[src/rtl/cache_data_bank.sv]
// Set-associative cache data bank: byte-enabled CPU word writes, registered all-ways
// read (1-cycle latency), and a line-fill engine that streams a whole line into one way/set.
module cache_data_bank #(
    parameter int WIDTH      = 8,
    parameter int WAYS       = 4,
    parameter int TOTAL_SIZE = 16,
    parameter int LINE_WORDS = 4
) (
    input  logic                            clk,
    input  logic                            rst,
    input  logic                            rd_en,
    input  logic [$clog2(TOTAL_SIZE/WAYS)-1:0] rd_index,
    input  logic [$clog2(LINE_WORDS)-1:0]   rd_offset,
    output logic                            rd_valid,
    output logic [WAYS*WIDTH-1:0]           rd_data,
    input  logic                            wr_en,
    input  logic [$clog2(WAYS)-1:0]         wr_way,
    input  logic [$clog2(TOTAL_SIZE/WAYS)-1:0] wr_index,
    input  logic [$clog2(LINE_WORDS)-1:0]   wr_offset,
    input  logic [WIDTH-1:0]                wr_data,
    input  logic [WIDTH/8-1:0]              wr_be,
    input  logic                            fill_start,
    input  logic [$clog2(WAYS)-1:0]         fill_way,
    input  logic [$clog2(TOTAL_SIZE/WAYS)-1:0] fill_index,
    input  logic                            fill_valid,
    input  logic [WIDTH-1:0]                fill_data,
    output logic                            fill_ready,
    output logic                            fill_done,
    output logic                            busy
);
    localparam int SETS = TOTAL_SIZE / WAYS;
    localparam int IW   = $clog2(SETS);
    localparam int OW   = $clog2(LINE_WORDS);
    localparam int WW   = $clog2(WAYS);
    localparam int NB   = WIDTH / 8;

    typedef enum logic [1:0] {IDLE, FILL, DONE} state_t;

    state_t           r_state;
    logic [WW-1:0]    r_fill_way;
    logic [IW-1:0]    r_fill_index;
    logic [OW-1:0]    r_cnt;
    logic             r_busy;
    logic             r_fill_ready;
    logic             r_fill_done;
    logic             r_rd_valid;
    logic [WIDTH-1:0] r_mem [WAYS][SETS][LINE_WORDS];

    logic w_cpu_ok;
    logic w_rd_acc;
    logic w_wr_acc;
    logic w_fill_wr;

    // The CPU port is open only in IDLE, including the cycle a fill is started.
    assign w_cpu_ok  = (r_state == IDLE);
    assign w_rd_acc  = rd_en & w_cpu_ok;
    assign w_wr_acc  = wr_en & w_cpu_ok;
    assign w_fill_wr = (r_state == FILL) & fill_valid;

    assign rd_valid   = r_rd_valid;
    assign fill_ready = r_fill_ready;
    assign fill_done  = r_fill_done;
    assign busy       = r_busy;

    always_ff @(posedge clk or posedge rst) begin
        if (rst) begin
            r_state      <= IDLE;
            r_fill_way   <= '0;
            r_fill_index <= '0;
            r_cnt        <= '0;
            r_busy       <= 1'b0;
            r_fill_ready <= 1'b0;
            r_fill_done  <= 1'b0;
        end else begin
            r_fill_done <= 1'b0;
            case (r_state)
                IDLE: begin
                    if (fill_start) begin
                        r_state      <= FILL;
                        r_fill_way   <= fill_way;
                        r_fill_index <= fill_index;
                        r_cnt        <= '0;
                        r_busy       <= 1'b1;
                        r_fill_ready <= 1'b1;
                    end
                end
                FILL: begin
                    if (fill_valid) begin
                        r_cnt <= r_cnt + 1'b1;
                        // Line sizes are powers of two, so all-ones marks the last word.
                        if (&r_cnt) begin
                            r_state      <= DONE;
                            r_fill_ready <= 1'b0;
                            r_fill_done  <= 1'b1;
                        end
                    end
                end
                DONE: begin
                    r_state <= IDLE;
                    r_busy  <= 1'b0;
                end
                default: begin
                    r_state      <= IDLE;
                    r_busy       <= 1'b0;
                    r_fill_ready <= 1'b0;
                end
            endcase
        end
    end

    always_ff @(posedge clk or posedge rst) begin
        if (rst) begin
            for (int w = 0; w < WAYS; w++)
                for (int s = 0; s < SETS; s++)
                    for (int o = 0; o < LINE_WORDS; o++)
                        r_mem[w][s][o] <= '0;
            r_rd_valid <= 1'b0;
        end else begin
            r_rd_valid <= w_rd_acc;
            if (w_wr_acc) begin
                for (int b = 0; b < NB; b++)
                    if (wr_be[b])
                        r_mem[wr_way][wr_index][wr_offset][8*b +: 8] <= wr_data[8*b +: 8];
            end
            if (w_fill_wr)
                r_mem[r_fill_way][r_fill_index][r_cnt] <= fill_data;
        end
    end

    // One read register per way; they see pre-write contents on a same-cycle collision.
    genvar gi;
    generate
        for (gi = 0; gi < WAYS; gi++) begin : g_way
            logic [WIDTH-1:0] r_word;
            always_ff @(posedge clk or posedge rst) begin
                if (rst)
                    r_word <= '0;
                else if (w_rd_acc)
                    r_word <= r_mem[gi][rd_index][rd_offset];
            end
            assign rd_data[gi*WIDTH +: WIDTH] = r_word;
        end
    endgenerate

endmodule

[config.mk]
export PLATFORM = ihp-sg13g2
export DESIGN_NAME = cache_data_bank
export DESIGN_NICKNAME = d
export VERILOG_FILES = /design/src/rtl/cache_data_bank.sv
export SDC_FILE = /design/constraint.sdc
export NUM_CORES = 2
export LEC_CHECK = 0
export BUFFER_PORTS_ARGS = -buffer_cell sg13g2_buf_4
export CAP_MARGIN = 5
export CORE_AREA = 20 20 371 409
export CTS_CLUSTER_DIAMETER = 60
export CTS_CLUSTER_SIZE = 8
export DETAILED_ROUTE_END_ITERATION = 16
export DIE_AREA = 0 0 391 429
export PLACE_DENSITY = 0.73
export SYNTH_ARGS = -nofsm -noshare
export SYNTH_HDL_FRONTEND = slang
export SYNTH_SLANG_ARGS = --single-unit
[constraint.sdc]
create_clock -name clk -period 15 [get_ports clk]
set_clock_uncertainty 0.05 [all_clocks]
set_input_delay 3 -clock clk [delete_from_list [all_inputs] [get_ports clk]]
set_output_delay 3 -clock clk [all_outputs]
set_load 0.005 [all_outputs]
==> results.json <==
{
  "status": "complete, but fails checks",
  "violations": "max-fanout violations",
  "placementRows": 102,
  "gp_congestion": 0.636,
  "slowest_delay_ps": 270,
  "vdd_ir_drop_max_uv": 3630,
  "fp.dieArea_um2": 168000,
  "criticalPathCategory": "primary input to asynchronous set/reset pin",
  "crit_path_cell_trace": "buf_4 > inv_1 > buf_1 > buf_1 > buf_1 > buf_1 > buf_1 > buf_1 > buf_1 > buf_1 > buf_1",
  "syn_to_final_growth_pct": 5.88,
  "ys_ff_latch": 556,
  "vias_per_cell": 9.07,
  "yosys-top-cells-count": "994 x a22oi_1, 575 x o21ai_1, 556 x dfrbpq_1",
  "fin_crit_ps": 5290,
  "route.antenna.remaining_nets": 0,
  "nNetsFinal": 3602,
  "firstDrtPassIters": 8,
  "p_leak_nw": 4880,
  "insertedDiodeCount": 0,
  "startpoint_type": "primary input",
  "routed_wl_mm": 178,
  "syn_avg_cell_area_um2": 18.4,
  "worstPathArrival_ps": 5420,
  "synth-simple-area-share_pct": 6.54,
  "slew_violations": 0,
  "synth_comb_area_leader": "compound AO/OA/AOI/OAI gates",
  "grtUsageTotal_pct": 13.3,
  "regArea_um2": 27200,
  "wl_per_cell_um": 49.6,
  "fp.dieH_um": 429,
  "gr-total-overflow": 0,
  "synthMuxAreaShare_pct": 9.24,
  "cts-htree-levels": 4,
  "ctsHoldBuffers": 0,
  "crit_buf_inv": 11,
  "gr-usage-metal2_pct": 31.3,
  "place_hpwl_mm": 141,
  "num_io_pins": 73,
  "tns_ps": 0,
  "postCtsSetupBuffers": 0,
  "drtIter0Drc": 3768,
  "drv_fanout": 1,
  "yosysTopAreaCell": "dfrbpq_1",
  "drcViolationCount": 0,
  "antenna_found_initial": 0,
  "clk_pin_slew_worst_paths_ps": 20,
  "cts_root_buffer": "buf_16",
  "multi_input_area_um2": 26200,
  "tritoncts": "done",
  "synth_nets": 3334,
  "n_tap_cell": 0,
  "rsz0062_at_grt": "no",
  "clockBufferDepth": 3,
  "cts_buffers": 92,
  "yosysWarningCount": 1,
  "clock-sinks": 556,
  "layout_setup_ws_ps": 9710,
  "ys_seq_area_share_pct": 45.0,
  "cts_resized": 0,
  "synth_top_area_share_pct": 45.0,
  "cpMostUsedCell": "buf_1",
  "synth_area_leaders": "dfrbpq_1 45%, a22oi_1 18%, o21ai_1 8.6%",
  "core_area_um2": 135000,
  "worst_slew_pin_slew_ps": 981,
  "grt_pass1_vias": 29800,
  "busiest_layer": "Metal2",
  "drive_above_1_share_pct": 9.03,
  "dp_slack_ps": 9420,
  "setup_viol": 0,
  "crit_family": "buffers and inverters",
  "portBuffers": 72,
  "gr-usage-metal4_pct": 2.53,
  "fillers": 7527,
  "min_period_over_period_pct": 35.3,
  "grt_pass1_wl_mm": 250,
  "yosys_most_used_dff": "dfrbpq_1",
  "via_count": 32600,
  "grtUsagemetal3_pct": 20.2,
  "cp.required_ps": 15120,
  "syn-instance-count": 3297,
  "hold_violations": 0,
  "relSlewSlack_pct": 60.9,
  "die_w_um": 391,
  "cellPowerDensity_nw_per_um2": 90.0,
  "initial_core_util_pct": 44.9,
  "max_cap_viol_count": 0,
  "synth_compound_area_share_pct": 27.4,
  "yosysMostFrequentCell": "a22oi_1",
  "synth_cell_types": 34,
  "clk_latency_ps": 360,
  "synth-xor-area-share_pct": 0,
  "hold_path_class": "register to register",
  "cpMaxStageDelayCell": "buf_1",
  "worstPathMaxFanout": 8,
  "grt_max_degree": 17,
  "end_kind": "asynchronous set/reset pin",
  "netlist_area_um2": 60600,
  "fmax_ghz": 0.189
}
-- final cells by class --
class                   instances  area share, %
flip-flops and latches        556           42.4
repair buffers                735           9.13
clock buffers                 106           7.22
multi-input cells            2148           40.8
inverters                      32          0.291
clock inverters                13          0.116
-- logic make-up after synthesis --
group / after synthesis
mux: 172
buf+inv: 593
compound gates: 1635
simple gates: 341
flops: 556
-- worst paths after layout --
kind                              end  slack (ps)  cells past startpoint  startpoint
max reg2reg                r_mem[315]       12190                     12  r_state[0]
max                         r_mem[98]        9710                     11         rst
min                        r_mem[157]         250                      2  r_mem[157]
min in group asynchronous  r_mem[273]        2990                      2         rst
max in group clk           r_mem[315]        9860                     12  fill_valid
min reg2reg                r_mem[157]         250                      2  r_mem[157]
-- sequential cells by signal, summed over array words and instances, names as in the netlist --
name and flops:
r_fill_index 2, g_way.r_word 32, r_fill_way 2, r_state 2, rd_valid 1, r_mem 512
fill_ready 1, r_cnt 2, fill_done 1, busy 1
-- where the power goes --
part / switching [mW] / total, mW / internal, mW
Combinational: 0.657 / 1.13 / 0.470
Sequential: 0.293 / 3.17 / 2.88
Clock: 0.484 / 1.48 / 0.989
-- worst reg2reg max path, delay by kind of cell (launching register included) --
kind            cells  stage delay [ps]
buf+inv             8             1740
simple gates        2              480
compound gates      2              220
flops               1              180
-- routing by layer --
metal / part of all wire, % / routed length, um
Metal2: 41 / 73200
Metal3: 43 / 76300
Metal5: 1.4 / 2500
Metal4: 15 / 26200
-- per-stage QoR --
step           hold slack, ps  std cells  total power, mW  cell area [um2]  utilization (%)
2_1_floorplan             219       3297             3.92            60600                -
3_3_place_gp              239       3471             4.22            59500             44.0
3_5_place_dp              243       3471             4.25            59500             44.0
4_1_cts                   251       3590             5.71            64200             47.5
5_1_grt                   260       3590             5.93            64200             47.5
6_report                  251       3590             5.78            64200             47.5
-- cells in the final DEF, fill, tap and decap left out --
master,netlist,routed
a21oi_1,66,66
a22oi_1,994,994
and2_1,25,25
and4_1,1,1
buf_1,127,663
buf_16,21,98
buf_4,161,72
buf_8,33,8
dfrbpq_1,556,556
inv_1,29,40
inv_2,1,3
inv_4,2,2
mux2_1,48,48
mux4_1,124,124
nand2_1,24,24
nand2_2,2,2
nand2b_1,8,8
nand2b_2,2,2
nand3_1,3,3
nand3b_1,1,1
nand4_1,12,12
nor2_1,95,95
nor2_2,5,5
nor2b_1,4,4
nor2b_2,1,1
nor3_1,3,3
nor3_2,119,119
nor4_1,1,1
nor4_2,12,12
o21ai_1,575,575
or2_1,22,22
or4_1,1,1
Power figures use the tool's default switching activity.
